--- config.mk ---
export PLATFORM = ihp-sg13g2
export DESIGN_NAME = decode_execute_reg_flat
export DESIGN_NICKNAME = d
export VERILOG_FILES = /design/src/rtl/decode_execute_reg_if.sv /design/src/rtl/decode_execute_reg.sv /design/src/flat_wrapper.sv
export SDC_FILE = /design/constraint.sdc
export NUM_CORES = 1
export LEC_CHECK = 0
export ABC_AREA = 1
export ABC_CLOCK_PERIOD_IN_PS = 3550
export BUFFER_PORTS_ARGS = -buffer_cell sg13g2_buf_2
export CORE_MARGIN = 35
export CORE_UTILIZATION = 50
export CTS_BUF_LIST = sg13g2_buf_8
export DETAILED_ROUTE_END_ITERATION = 10
export GPL_ROUTABILITY_DRIVEN = 0
export GPL_TIMING_DRIVEN = 1
export PLACE_DENSITY = 0.87
export SLEW_MARGIN = 20
export SYNTH_ARGS = -nofsm -noshare
export SYNTH_HDL_FRONTEND = slang
export SYNTH_SLANG_ARGS = --single-unit
--- constraint.sdc ---
create_clock -name clk -period 3.55 [get_ports clk]
set_input_delay 0.8875 -clock clk [delete_from_list [all_inputs] [get_ports clk]]
set_output_delay 0.8875 -clock clk [all_outputs]
set_load 0.01 [all_outputs]
--- src/rtl/decode_execute_reg_if.sv ---
// rtl/decode_execute_reg_if.sv - decode/execute pipeline register bundle interface
interface decode_execute_reg_if #(
    parameter int registerSize  = 32,
    parameter int vectorSize    = 4,
    parameter int selectionBits = 5,
    parameter int opBits        = 4
);
    // hazard control
    logic                                     stall;
    logic                                     flush;

    // decoded instruction entering the register
    logic                                     inValid;
    logic [opBits-1:0]                        inOp;
    logic                                     inRegWrEnSc;
    logic                                     inRegWrEnVec;
    logic [selectionBits-1:0]                 inRSel1;
    logic [selectionBits-1:0]                 inRSel2;
    logic [selectionBits-1:0]                 inRegToWrite;
    logic [vectorSize-1:0][registerSize-1:0]  inOperand1;
    logic [vectorSize-1:0][registerSize-1:0]  inOperand2;

    // writeback bus, observed for same-cycle bypass
    logic                                     wbRegWrEnSc;
    logic                                     wbRegWrEnVec;
    logic [selectionBits-1:0]                 wbRegToWrite;
    logic [vectorSize-1:0][registerSize-1:0]  wbData;

    // registered execute-stage bundle
    logic                                     outValid;
    logic [opBits-1:0]                        outOp;
    logic                                     outRegWrEnSc;
    logic                                     outRegWrEnVec;
    logic [selectionBits-1:0]                 outRegToWrite;
    logic [vectorSize-1:0][registerSize-1:0]  outOperand1;
    logic [vectorSize-1:0][registerSize-1:0]  outOperand2;
    logic [15:0]                              stallCount;

    // decode side / hazard unit drives, execute side observes
    modport master (
        output stall, flush,
        output inValid, inOp, inRegWrEnSc, inRegWrEnVec,
        output inRSel1, inRSel2, inRegToWrite, inOperand1, inOperand2,
        output wbRegWrEnSc, wbRegWrEnVec, wbRegToWrite, wbData,
        input  outValid, outOp, outRegWrEnSc, outRegWrEnVec,
        input  outRegToWrite, outOperand1, outOperand2, stallCount
    );

    // the pipeline register itself
    modport slave (
        input  stall, flush,
        input  inValid, inOp, inRegWrEnSc, inRegWrEnVec,
        input  inRSel1, inRSel2, inRegToWrite, inOperand1, inOperand2,
        input  wbRegWrEnSc, wbRegWrEnVec, wbRegToWrite, wbData,
        output outValid, outOp, outRegWrEnSc, outRegWrEnVec,
        output outRegToWrite, outOperand1, outOperand2, stallCount
    );
endinterface

--- src/rtl/decode_execute_reg.sv ---
// rtl/decode_execute_reg.sv - decode/execute pipeline register, optional writeback bypass via DECODE_EXECUTE_REG_FORWARDING_EN
module decode_execute_reg #(
    parameter int registerSize  = 32,
    parameter int vectorSize    = 4,
    parameter int selectionBits = 5,
    parameter int opBits        = 4
) (
    input  logic                 clk,
    input  logic                 reset,
    decode_execute_reg_if.slave  bus
);

    localparam int SEL_MSB = selectionBits - 1;

    typedef logic [vectorSize-1:0][registerSize-1:0] operand_t;

    operand_t capture1;
    operand_t capture2;

`ifdef DECODE_EXECUTE_REG_FORWARDING_EN
    logic     match1_sc;
    logic     match1_vec;
    logic     match2_sc;
    logic     match2_vec;
    operand_t wb_broadcast;

    // A hit needs the same select and the write enable of the matching register class
    always_comb begin
        match1_sc  = (bus.wbRegToWrite == bus.inRSel1) &&  bus.inRSel1[SEL_MSB] && bus.wbRegWrEnSc;
        match1_vec = (bus.wbRegToWrite == bus.inRSel1) && !bus.inRSel1[SEL_MSB] && bus.wbRegWrEnVec;
        match2_sc  = (bus.wbRegToWrite == bus.inRSel2) &&  bus.inRSel2[SEL_MSB] && bus.wbRegWrEnSc;
        match2_vec = (bus.wbRegToWrite == bus.inRSel2) && !bus.inRSel2[SEL_MSB] && bus.wbRegWrEnVec;
    end

    // A scalar result lives in lane 0; broadcast it so the operand looks like a splat
    always_comb begin
        wb_broadcast = '0;
        for (int i = 0; i < vectorSize; i++) begin
            wb_broadcast[i] = bus.wbData[0];
        end
    end

    // Pick the freshest value for each source operand
    always_comb begin
        capture1 = bus.inOperand1;
        capture2 = bus.inOperand2;
        if (match1_sc) begin
            capture1 = wb_broadcast;
        end else if (match1_vec) begin
            capture1 = bus.wbData;
        end
        if (match2_sc) begin
            capture2 = wb_broadcast;
        end else if (match2_vec) begin
            capture2 = bus.wbData;
        end
    end
`else
    logic unused_fwd_inputs;

    // Without bypass the decode-stage operands are taken as read
    always_comb begin
        capture1 = bus.inOperand1;
        capture2 = bus.inOperand2;
    end

    // Writeback and select ports stay on the boundary but have no effect here
    assign unused_fwd_inputs = ^{bus.wbRegWrEnSc, bus.wbRegWrEnVec, bus.wbRegToWrite,
                                 bus.wbData, bus.inRSel1, bus.inRSel2};
`endif

    // Pipeline bundle: reset beats flush beats stall; a flush only kills the side effects
    always_ff @(posedge clk) begin
        if (reset) begin
            bus.outValid      <= 1'b0;
            bus.outOp         <= '0;
            bus.outRegWrEnSc  <= 1'b0;
            bus.outRegWrEnVec <= 1'b0;
            bus.outRegToWrite <= '0;
            bus.outOperand1   <= '0;
            bus.outOperand2   <= '0;
        end else if (bus.flush) begin
            bus.outValid      <= 1'b0;
            bus.outRegWrEnSc  <= 1'b0;
            bus.outRegWrEnVec <= 1'b0;
        end else if (!bus.stall) begin
            bus.outValid      <= bus.inValid;
            bus.outOp         <= bus.inOp;
            bus.outRegWrEnSc  <= bus.inValid & bus.inRegWrEnSc;
            bus.outRegWrEnVec <= bus.inValid & bus.inRegWrEnVec;
            bus.outRegToWrite <= bus.inRegToWrite;
            bus.outOperand1   <= capture1;
            bus.outOperand2   <= capture2;
        end
    end

    // Stall statistics: count only genuine holds, saturate rather than wrap
    always_ff @(posedge clk) begin
        if (reset) begin
            bus.stallCount <= '0;
        end else if (bus.stall && !bus.flush && (bus.stallCount != 16'hFFFF)) begin
            bus.stallCount <= bus.stallCount + 16'd1;
        end
    end

endmodule

--- src/flat_wrapper.sv ---
// flat-port wrapper written by rule: the top's interface ports become plain ports
module decode_execute_reg_flat 
#(
    parameter int registerSize  = 32,
    parameter int vectorSize    = 4,
    parameter int selectionBits = 5,
    parameter int opBits        = 4
)
  (clk, reset, bus_stall, bus_flush, bus_inValid, bus_inOp, bus_inRegWrEnSc, bus_inRegWrEnVec, bus_inRSel1, bus_inRSel2, bus_inRegToWrite, bus_inOperand1, bus_inOperand2, bus_wbRegWrEnSc, bus_wbRegWrEnVec, bus_wbRegToWrite, bus_wbData, bus_outValid, bus_outOp, bus_outRegWrEnSc, bus_outRegWrEnVec, bus_outRegToWrite, bus_outOperand1, bus_outOperand2, bus_stallCount);
  decode_execute_reg_if #(.registerSize(registerSize), .vectorSize(vectorSize), .selectionBits(selectionBits), .opBits(opBits)) bus_i ();
  input  logic clk;
  input  logic reset;
  input wire logic [$bits(bus_i.stall)-1:0] bus_stall;
  input wire logic [$bits(bus_i.flush)-1:0] bus_flush;
  input wire logic [$bits(bus_i.inValid)-1:0] bus_inValid;
  input wire logic [$bits(bus_i.inOp)-1:0] bus_inOp;
  input wire logic [$bits(bus_i.inRegWrEnSc)-1:0] bus_inRegWrEnSc;
  input wire logic [$bits(bus_i.inRegWrEnVec)-1:0] bus_inRegWrEnVec;
  input wire logic [$bits(bus_i.inRSel1)-1:0] bus_inRSel1;
  input wire logic [$bits(bus_i.inRSel2)-1:0] bus_inRSel2;
  input wire logic [$bits(bus_i.inRegToWrite)-1:0] bus_inRegToWrite;
  input wire logic [$bits(bus_i.inOperand1)-1:0] bus_inOperand1;
  input wire logic [$bits(bus_i.inOperand2)-1:0] bus_inOperand2;
  input wire logic [$bits(bus_i.wbRegWrEnSc)-1:0] bus_wbRegWrEnSc;
  input wire logic [$bits(bus_i.wbRegWrEnVec)-1:0] bus_wbRegWrEnVec;
  input wire logic [$bits(bus_i.wbRegToWrite)-1:0] bus_wbRegToWrite;
  input wire logic [$bits(bus_i.wbData)-1:0] bus_wbData;
  output wire logic [$bits(bus_i.outValid)-1:0] bus_outValid;
  output wire logic [$bits(bus_i.outOp)-1:0] bus_outOp;
  output wire logic [$bits(bus_i.outRegWrEnSc)-1:0] bus_outRegWrEnSc;
  output wire logic [$bits(bus_i.outRegWrEnVec)-1:0] bus_outRegWrEnVec;
  output wire logic [$bits(bus_i.outRegToWrite)-1:0] bus_outRegToWrite;
  output wire logic [$bits(bus_i.outOperand1)-1:0] bus_outOperand1;
  output wire logic [$bits(bus_i.outOperand2)-1:0] bus_outOperand2;
  output wire logic [$bits(bus_i.stallCount)-1:0] bus_stallCount;
  assign bus_i.stall = bus_stall;
  assign bus_i.flush = bus_flush;
  assign bus_i.inValid = bus_inValid;
  assign bus_i.inOp = bus_inOp;
  assign bus_i.inRegWrEnSc = bus_inRegWrEnSc;
  assign bus_i.inRegWrEnVec = bus_inRegWrEnVec;
  assign bus_i.inRSel1 = bus_inRSel1;
  assign bus_i.inRSel2 = bus_inRSel2;
  assign bus_i.inRegToWrite = bus_inRegToWrite;
  assign bus_i.inOperand1 = bus_inOperand1;
  assign bus_i.inOperand2 = bus_inOperand2;
  assign bus_i.wbRegWrEnSc = bus_wbRegWrEnSc;
  assign bus_i.wbRegWrEnVec = bus_wbRegWrEnVec;
  assign bus_i.wbRegToWrite = bus_wbRegToWrite;
  assign bus_i.wbData = bus_wbData;
  assign bus_outValid = bus_i.outValid;
  assign bus_outOp = bus_i.outOp;
  assign bus_outRegWrEnSc = bus_i.outRegWrEnSc;
  assign bus_outRegWrEnVec = bus_i.outRegWrEnVec;
  assign bus_outRegToWrite = bus_i.outRegToWrite;
  assign bus_outOperand1 = bus_i.outOperand1;
  assign bus_outOperand2 = bus_i.outOperand2;
  assign bus_stallCount = bus_i.stallCount;
  decode_execute_reg #(.registerSize(registerSize), .vectorSize(vectorSize), .selectionBits(selectionBits), .opBits(opBits)) u_core (.clk(clk), .reset(reset), .bus(bus_i));
endmodule
## Word-level counts from Yosys, hierarchy flattened

Cells that the tools add are included.

| storage, ports and cells | value |
|---|---|
| output and inout port bits | 284 |
| input bits | 417 |
| logic and storage cells | 25 |
| register bits | 284 |

| cells by class | value |
|---|---|
| eq/ne operators | 1 |
| add/sub/neg operators | 1 |
| bitwise gates (word level) | 4 |
| reductions and logical operators | 5 |

Operator list:

| cell | number |
|---|---|
| adder 16 x 1 -> 16 bit, second input constant | 1 |
| != test 16 bit, second input constant | 1 |
| AND 1 bit | 2 |
| logical AND 1 bit | 2 |
| NOT 1 bit | 2 |
| AND reduction 2 bit | 1 |
| OR reduction 2 bit | 1 |
| logical NOT 1 bit | 1 |

## Depth between registers and ports, before layout

Gate-level depths: netlist of run 1.

| logic depth | value |
|---|---|
| depth in word-level cells | 3 |
| depth in mapped cells | 12 |
| depth with buffers taken out | 11 |

## Worst setup path after synthesis of run 1

OpenSTA, ideal clock, no wires.

| path | value |
|---|---|
| path type | register to register |
| from | reg u_core.bus.stallCount[1] (netlist name) |
| to | reg u_core.bus.stallCount[9] (netlist name) |
| setup time | 118 ps |
| data arrival time | 1556 ps |
| setup slack | 1876 ps |
| cell stages (with the launch flop) | 13 |
| path buffers | 1 |
| required time | 3432 ps |
| period minus slack after synthesis | 1674 ps |
| cells stage by stage | dfrbpq_1 > nand2_2 > nor3_2 > nand4_1 > nor3_2 > nand4_1 > nor3_2 > nand3_1 > buf_4 > nand2_2 > inv_8 > nor2_2 > nor2_1 |

| on the way | value |
|---|---|
| word-level cells in the longest chain between the ends | 2 |
| elaborated cells between the ends (all ways) | 3 |
| classes of those cells | add/sub: 1; eq/ne: 1; reduce/logical: 1 |

Ends and longest elaborated chain:

| element |
|---|
| parallel branches: the longest is 2 deep, another holds adder 16 x 1 -> 16 bit |

Several ways; the timed one is not identified.
A chain may end at the register's enable or synchronous reset.

## Worst setup path after layout of run 1

| path | value |
|---|---|
| from | reg u_core.bus.stallCount[1] (netlist name) |
| to | reg u_core.bus.stallCount[7] (netlist name) |

| on the way | value |
|---|---|
| word-level cells in the longest chain between the ends | 2 |
| elaborated cells between the ends (all ways) | 3 |
| classes of those cells | add/sub: 1; eq/ne: 1; reduce/logical: 1 |

Ends and longest elaborated chain:

| element |
|---|
| parallel branches: the longest is 2 deep, another holds adder 16 x 1 -> 16 bit |

Several ways; the timed one is not identified.

==> results of run 1 <==
[per-layer routing]
| metal | global-route usage, % | vias to the layer above |
|---|---|---|
| Metal2 | 26.3 | 5272 |
| Metal1 | - | 5971 |
| Metal3 | 17.9 | 280 |
| Metal4 | 0.467 | 6 |
| Metal5 | 0 | - |
[registers in the layout (all words and copies together), names as in the netlist]
register / flops
u_core.bus.outOp: 4
u_core.bus.outOperand1: 128
u_core.bus.outOperand2: 128
u_core.bus.outRegToWrite: 5
u_core.bus.outRegWrEnSc: 1
u_core.bus.outRegWrEnVec: 1
u_core.bus.outValid: 1
u_core.bus.stallCount: 16
[per-stage QoR]
stage / total power, W / setup slack [ns] / util [%] / hold WS, ns
2_1_floorplan: 0.00493 / 1.88 / - / 0.297
3_3_place_gp: 0.00527 / 1.10 / 68.7 / 0.290
3_5_place_dp: 0.00530 / 1.03 / 68.7 / 0.304
4_1_cts: 0.00711 / 1.14 / 71.5 / 0.313
5_1_grt: 0.00730 / 0.888 / 71.5 / 0.329
6_report: 0.00711 / 1.07 / 71.5 / 0.313
[cell families after synthesis]
logic type | share of synthesized area [%]
XOR/XNOR | 0.729
flip-flops | 63.5
AND/OR/NAND/NOR | 3.03
buffers and inverters | 10.3
other | 0.0331
AO/OA/AOI/OAI | 22.5
[cells in the final DEF, fill, tap and decap left out]
| cell | synthesis | layout |
|---|---|---|
| buf_2 | 1 | 555 |
| dfrbpq_1 | 284 | 284 |
| tiehi | 1 | 284 |
| inv_1 | 275 | 276 |
| a21oi_1 | 273 | 273 |
| o21ai_1 | 268 | 268 |
| buf_1 | 90 | 142 |
| buf_8 | 2 | 51 |
| nand2_1 | 23 | 23 |
| nand3_1 | 18 | 18 |
| nor2_1 | 16 | 16 |
| xnor2_1 | 11 | 11 |
| nor2_2 | 9 | 9 |
| nor3_2 | 3 | 3 |
| nand2b_1 | 3 | 3 |
| nand2_2 | 2 | 2 |
| nand4_1 | 2 | 2 |
| inv_2 | 1 | 1 |
| a22oi_1 | 1 | 1 |
| inv_8 | 1 | 1 |
| buf_4 | 1 | 1 |
[worst register-to-register path: stages, from the launching register on]
cell	delay (ns)
dfrbpq_1	0.24
nand2_2	0.10
nor3_2	0.13
nand4_1	0.27
nor3_2	0.22
nand4_1	0.26
nor3_2	0.20
nand3_1	0.34
nand2_2	0.23
inv_8	0.05
buf_1	0.20
nor2_2	0.08
nor2_1	0.06
[where the power goes]
group	switching (W)	internal (W)
Sequential	0.0000722	0.00456
Combinational	0.000386	0.000264
Clock	0.000792	0.00104
Total	0.00125	0.00586
[layout make-up]
type | count | share of cell area (%)
Inverter | 277 | 4.99
Sequential cell | 284 | 45.6
Timing Repair Buffer | 699 | 20.0
Tie cell | 284 | 6.75
Multi-Input combinational cell | 629 | 18.8
Clock buffer | 50 | 3.86
Clock inverter | 1 | 0.0178
[worst max-delay path by stage]
stage | startpoint | end | depth (start not counted)
after floorplan | u_core.bus.stallCount[1] | u_core.bus.stallCount[9] | 12
after global placement | bus_stall | u_core.bus.outOperand1[9] | 9
after detailed placement | bus_stall | u_core.bus.outOperand1[9] | 9
after CTS | u_core.bus.stallCount[1] | u_core.bus.stallCount[7] | 12
after global routing | u_core.bus.stallCount[0] | u_core.bus.stallCount[1] | 12
final | u_core.bus.stallCount[1] | u_core.bus.stallCount[7] | 12
==> flow_summary.json, run 1 <==
{
  "crit_family": "simple AND/OR/NAND/NOR gates",
  "yosysWarnings": 1,
  "startpoint_type": "flip-flop",
  "ir_drop_v": 0.00700,
  "routed_wl_microns": 68400,
  "fmax_mhz": 403,
  "reg2reg_to": "u_core.bus.stallCount[7]",
  "avgSynthCellArea_sq_um": 17.0,
  "min_path_type": "reg2reg",
  "hp-start": "u_core.bus.outRegWrEnVec",
  "crit_chain": "nand2_2 > nor3_2 > nand4_1 > nor3_2 > nand4_1 > nor3_2 > nand3_1 > nand2_2 > inv_8 > buf_1 > nor2_2 > nor2_1",
  "initial_core_util_pct": 51.3,
  "dieArea_sq_um": 78000,
  "rows": 54,
  "worst_ep_required_time_ns": 3.71,
  "synth_cells": 1285,
  "stdcell_count": 2224,
  "critical_path_class": "reg2reg",
  "antenna_found_initial": 0,
  "coreArea_sq_um": 42700,
  "dpl.cell_count": 2173,
  "die_width_microns": 279,
  "grt_use_total_pct": 11.0,
  "worstPathArrival_ns": 2.64,
  "crit_fanout": 8,
  "h-tree-depth": 3,
  "cts_buffer_depth": 3,
  "regArea_sq_um": 13900,
  "root_buffer": "buf_8",
  "cp_num_buf_inv": 2,
  "vias": 11500,
  "drtIter0Drc": 718,
  "ant_nets": 0,
  "postCtsSetupRepairBufs": 0,
  "nets": 2637,
  "maxCapViolations": 0,
  "power_density_nw_per_um2": 233,
  "clkSlewWorstSetupHoldPaths_ns": 0.03,
  "cts_hold_buf": 0,
  "wl_per_cell_microns": 30.8,
  "routed.top_layer": "Metal5",
  "placed_area_sq_um": 29300,
  "drc_errors": 0,
  "finalSetupTns_ns": 0,
  "synthFlopType": "dfrbpq_1",
  "p_leak_nw": 975,
  "antenna_cells": 0,
  "final_area_sq_um": 30500,
  "crit_path_frequent_cell": "nor3_2",
  "drv_fanout": 0,
  "area_growth_pct": 39.3,
  "max_slew_margin_pct": 86.2,
  "yosys.area.top_type_share_pct": 63.5,
  "worst_slew_pin_slew_ns": 0.345,
  "slew_viol_final": 0,
  "worstSetupEndpointType": "flip-flop",
  "drive_gt1_share_pct": 28.0,
  "fin_crit_sh_pct": 70.0,
  "grt_start_max_net_pins": 9,
  "hold_end": "u_core.bus.outRegWrEnVec",
  "yosysTopAreaCell": "dfrbpq_1",
  "fin_crit_ns": 2.48,
  "crit_path_max_incr_delay_ns": 0.34,
  "synth-seq-cells": 284,
  "hpwl_microns": 58800,
  "pin_count": 701,
  "status": "finished clean",
  "grt_pass1_wl_microns": 93800,
  "tritoncts": "built",
  "synth_top_cells_by_count": "dfrbpq_1, inv_1, a21oi_1",
  "setup_viol": 0,
  "cts_resized": 0,
  "hold_violations": 0,
  "multi_input_area_sq_um": 5740,
  "synth_cell_type_count": 21,
  "yosysMostFrequentCell": "dfrbpq_1",
  "hold_path_depth": 2,
  "grt_setup_unrepaired": "false",
  "synth_area_sq_um": 21900,
  "slowest_stage": "nand3_1",
  "numPortBuffers": 555,
  "cts.sinks": 284,
  "grt_pass1_vias": 11400,
  "die_h_microns": 279,
  "wl_metal4_microns": 1880,
  "n_tap_cell": 0,
  "clock_skew_ns": 0.00256,
  "ys_seq_area_share_pct": 63.5,
  "vias_per_cell": 5.18,
  "netlist_top_cells_area": "dfrbpq_1, a21oi_1, o21ai_1, inv_1, buf_1",
  "wirelength_metal2_microns": 35000,
  "nFillCells": 1895,
  "cts_made_buffers": 45,
  "clk_latency_ns": 0.28,
  "r2r_cells": 12,
  "ff2ff_setup_slack_ns": 1.07,
  "dr.pass1.iters": 5,
  "r2r_start": "u_core.bus.stallCount[1]",
  "metal3_length_microns": 31600,
  "overflow": 0
}
No activity file was read; power rests on OpenSTA's default activity.
==> run 2, diff against run 1 <==
--- a/config.mk
+++ b/config.mk
@@ -6,15 +6,15 @@
 export NUM_CORES = 1
 export LEC_CHECK = 0
 export ABC_AREA = 1
-export ABC_CLOCK_PERIOD_IN_PS = 3550
+export ABC_CLOCK_PERIOD_IN_PS = 2340
 export BUFFER_PORTS_ARGS = -buffer_cell sg13g2_buf_2
 export CORE_MARGIN = 35
-export CORE_UTILIZATION = 50
+export CORE_UTILIZATION = 48
 export CTS_BUF_LIST = sg13g2_buf_8
 export DETAILED_ROUTE_END_ITERATION = 10
 export GPL_ROUTABILITY_DRIVEN = 0
 export GPL_TIMING_DRIVEN = 1
-export PLACE_DENSITY = 0.87
+export PLACE_DENSITY = 0.84
 export SLEW_MARGIN = 20
 export SYNTH_ARGS = -nofsm -noshare
 export SYNTH_HDL_FRONTEND = slang
==> constraint.sdc (replaced) <==
create_clock -name clk -period 2.34 [get_ports clk]
set_input_delay 0.585 -clock clk [delete_from_list [all_inputs] [get_ports clk]]
set_output_delay 0.585 -clock clk [all_outputs]
set_load 0.01 [all_outputs]
==> flow_summary.json, run 2 (synthesized netlist as in run 1, its figures left out) <==
{
  "cts_made_buffers": 45,
  "p_leak_nw": 1050,
  "slew_viol_final": 0,
  "wl_per_cell_microns": 30.6,
  "vias": 11700,
  "finalSetupTns_ns": 0,
  "die_width_microns": 284,
  "r2r_start": "u_core.bus.stallCount[0]",
  "clock_skew_ns": 0.00286,
  "critical_path_class": "reg2reg",
  "metal3_length_microns": 32600,
  "numPortBuffers": 555,
  "clkSlewWorstSetupHoldPaths_ns": 0.03,
  "routed_wl_microns": 69200,
  "drc_errors": 0,
  "setup_viol": 0,
  "whs_ns": 0.304,
  "power_density_nw_per_um2": 348,
  "drtIter0Drc": 689,
  "drive_gt1_share_pct": 29.2,
  "grt_use_total_pct": 10.7,
  "worst_ep_required_time_ns": 2.49,
  "grt_pass1_vias": 11600,
  "cp-startpoint": "u_core.bus.stallCount[0]",
  "final_cell_mix": "buf_2, dfrbpq_1, tiehi",
  "dr.pass1.iters": 5,
  "pin_count": 701,
  "ir_drop_v": 0.0106,
  "grt_setup_unrepaired": "false",
  "vias_per_cell": 5.19,
  "h-tree-depth": 3,
  "reg.largest.list": "u_core.bus.outOperand1 (128), u_core.bus.outOperand2 (128), u_core.bus.stallCount (16)",
  "antenna_found_initial": 0,
  "drv_fanout": 0,
  "rows": 55,
  "grt_start_max_net_pins": 9,
  "cts.sinks": 284,
  "maxCapViolations": 0,
  "area_growth_pct": 41.6,
  "hpwl_microns": 59700,
  "fmax_mhz": 462,
  "worstSetupEndpointType": "flip-flop",
  "ant_nets": 0,
  "die_h_microns": 284,
  "wirelength_metal2_microns": 34600,
  "nFillCells": 2018,
  "grt_pass1_wl_microns": 95100,
  "tritoncts": "built",
  "min_path_type": "reg2reg",
  "cts_resized": 0,
  "clk_latency_ns": 0.28,
  "worstPathArrival_ns": 2.31,
  "initial_core_util_pct": 49.3,
  "max_slew_margin_pct": 74.7,
  "postCtsSetupRepairBufs": 0,
  "final_area_sq_um": 31000,
  "crit_fanout": 8,
  "nets": 2674,
  "wl_metal4_microns": 2030,
  "overflow": 0,
  "root_buffer": "buf_8",
  "worst_slew_pin_slew_ns": 0.634,
  "coreArea_sq_um": 44400,
  "fin_crit_ns": 2.16,
  "layout_commonest_cell": "buf_2",
  "hold_violations": 0,
  "n_tap_cell": 0,
  "dieArea_sq_um": 80500,
  "placed_area_sq_um": 29800,
  "hp-start": "u_core.bus.outValid",
  "cts_hold_buf": 0,
  "startpoint_type": "flip-flop",
  "antenna_cells": 0,
  "fin_crit_sh_pct": 92.4,
  "status": "finished clean",
  "cts_buffer_depth": 3
}
[run 2: changes by cell type in the layout (fill, tap and decap cells not counted), sizes merged]
cell / previous run / this run
buf: 749 / 785
[run 2: final timing paths]
path                                            endpoint  slack (ns)  cells past startpoint
worst max register to register  u_core.bus.stallCount[5]        0.18                     13
worst min register to register       u_core.bus.outValid        0.30                      2
worst min-delay path                 u_core.bus.outValid        0.30                      2
worst max-delay path            u_core.bus.stallCount[5]        0.18                     13
[run 2: report_power, final]
group / switching [W] / total, W / internal [W]
Sequential: 0.000110 / 0.00703 / 0.00692
Clock: 0.00121 / 0.00275 / 0.00155
Combinational: 0.000595 / 0.00103 / 0.000431
[run 2: metrics by stage]
step / util (%) / worst slack, ns / instances / total power [W]
after detailed placement: 67.2 / 0.166 / 2207 / 0.00809
after global placement: 67.2 / 0.297 / 2205 / 0.00804
after global routing: 69.9 / 0.0253 / 2260 / 0.0111
after CTS: 69.8 / 0.134 / 2257 / 0.0108
final: 69.9 / 0.178 / 2260 / 0.0108
after floorplan: - / 0.666 / 1568 / 0.00747
[run 2: worst max-delay path: stages (launching register included)]
cell,delay [ns]
dfrbpq_1,0.24
nand2_2,0.10
nor3_2,0.17
nand4_1,0.15
buf_2,0.12
nor3_2,0.17
nand4_1,0.22
nor3_2,0.16
nand3_1,0.15
buf_1,0.16
buf_1,0.17
nand3_1,0.06
nand2_1,0.07
nor2_1,0.09
[run 2: cell type report]
| type | instances | area [sq um] | area share [%] |
|---|---|---|---|
| clock inverters | 1 | 10.9 | 0.0351 |
| flip-flops and latches | 284 | 13900 | 44.8 |
| inverters | 277 | 1520 | 4.91 |
| tie cells | 284 | 2060 | 6.64 |
| clock buffers | 49 | 1160 | 3.72 |
| multi-input cells | 629 | 5740 | 18.5 |
| repair buffers | 736 | 6620 | 21.3 |
[run 2: routing by layer]
layer | up-vias | part of all wire [%] | GRT usage, %
Metal3 | 273 | 47 | 18.0
Metal1 | 6043 | - | -
Metal5 | - | 0.0087 | 0
Metal4 | 2 | 2.9 | 0.136
Metal2 | 5414 | 50 | 25.3
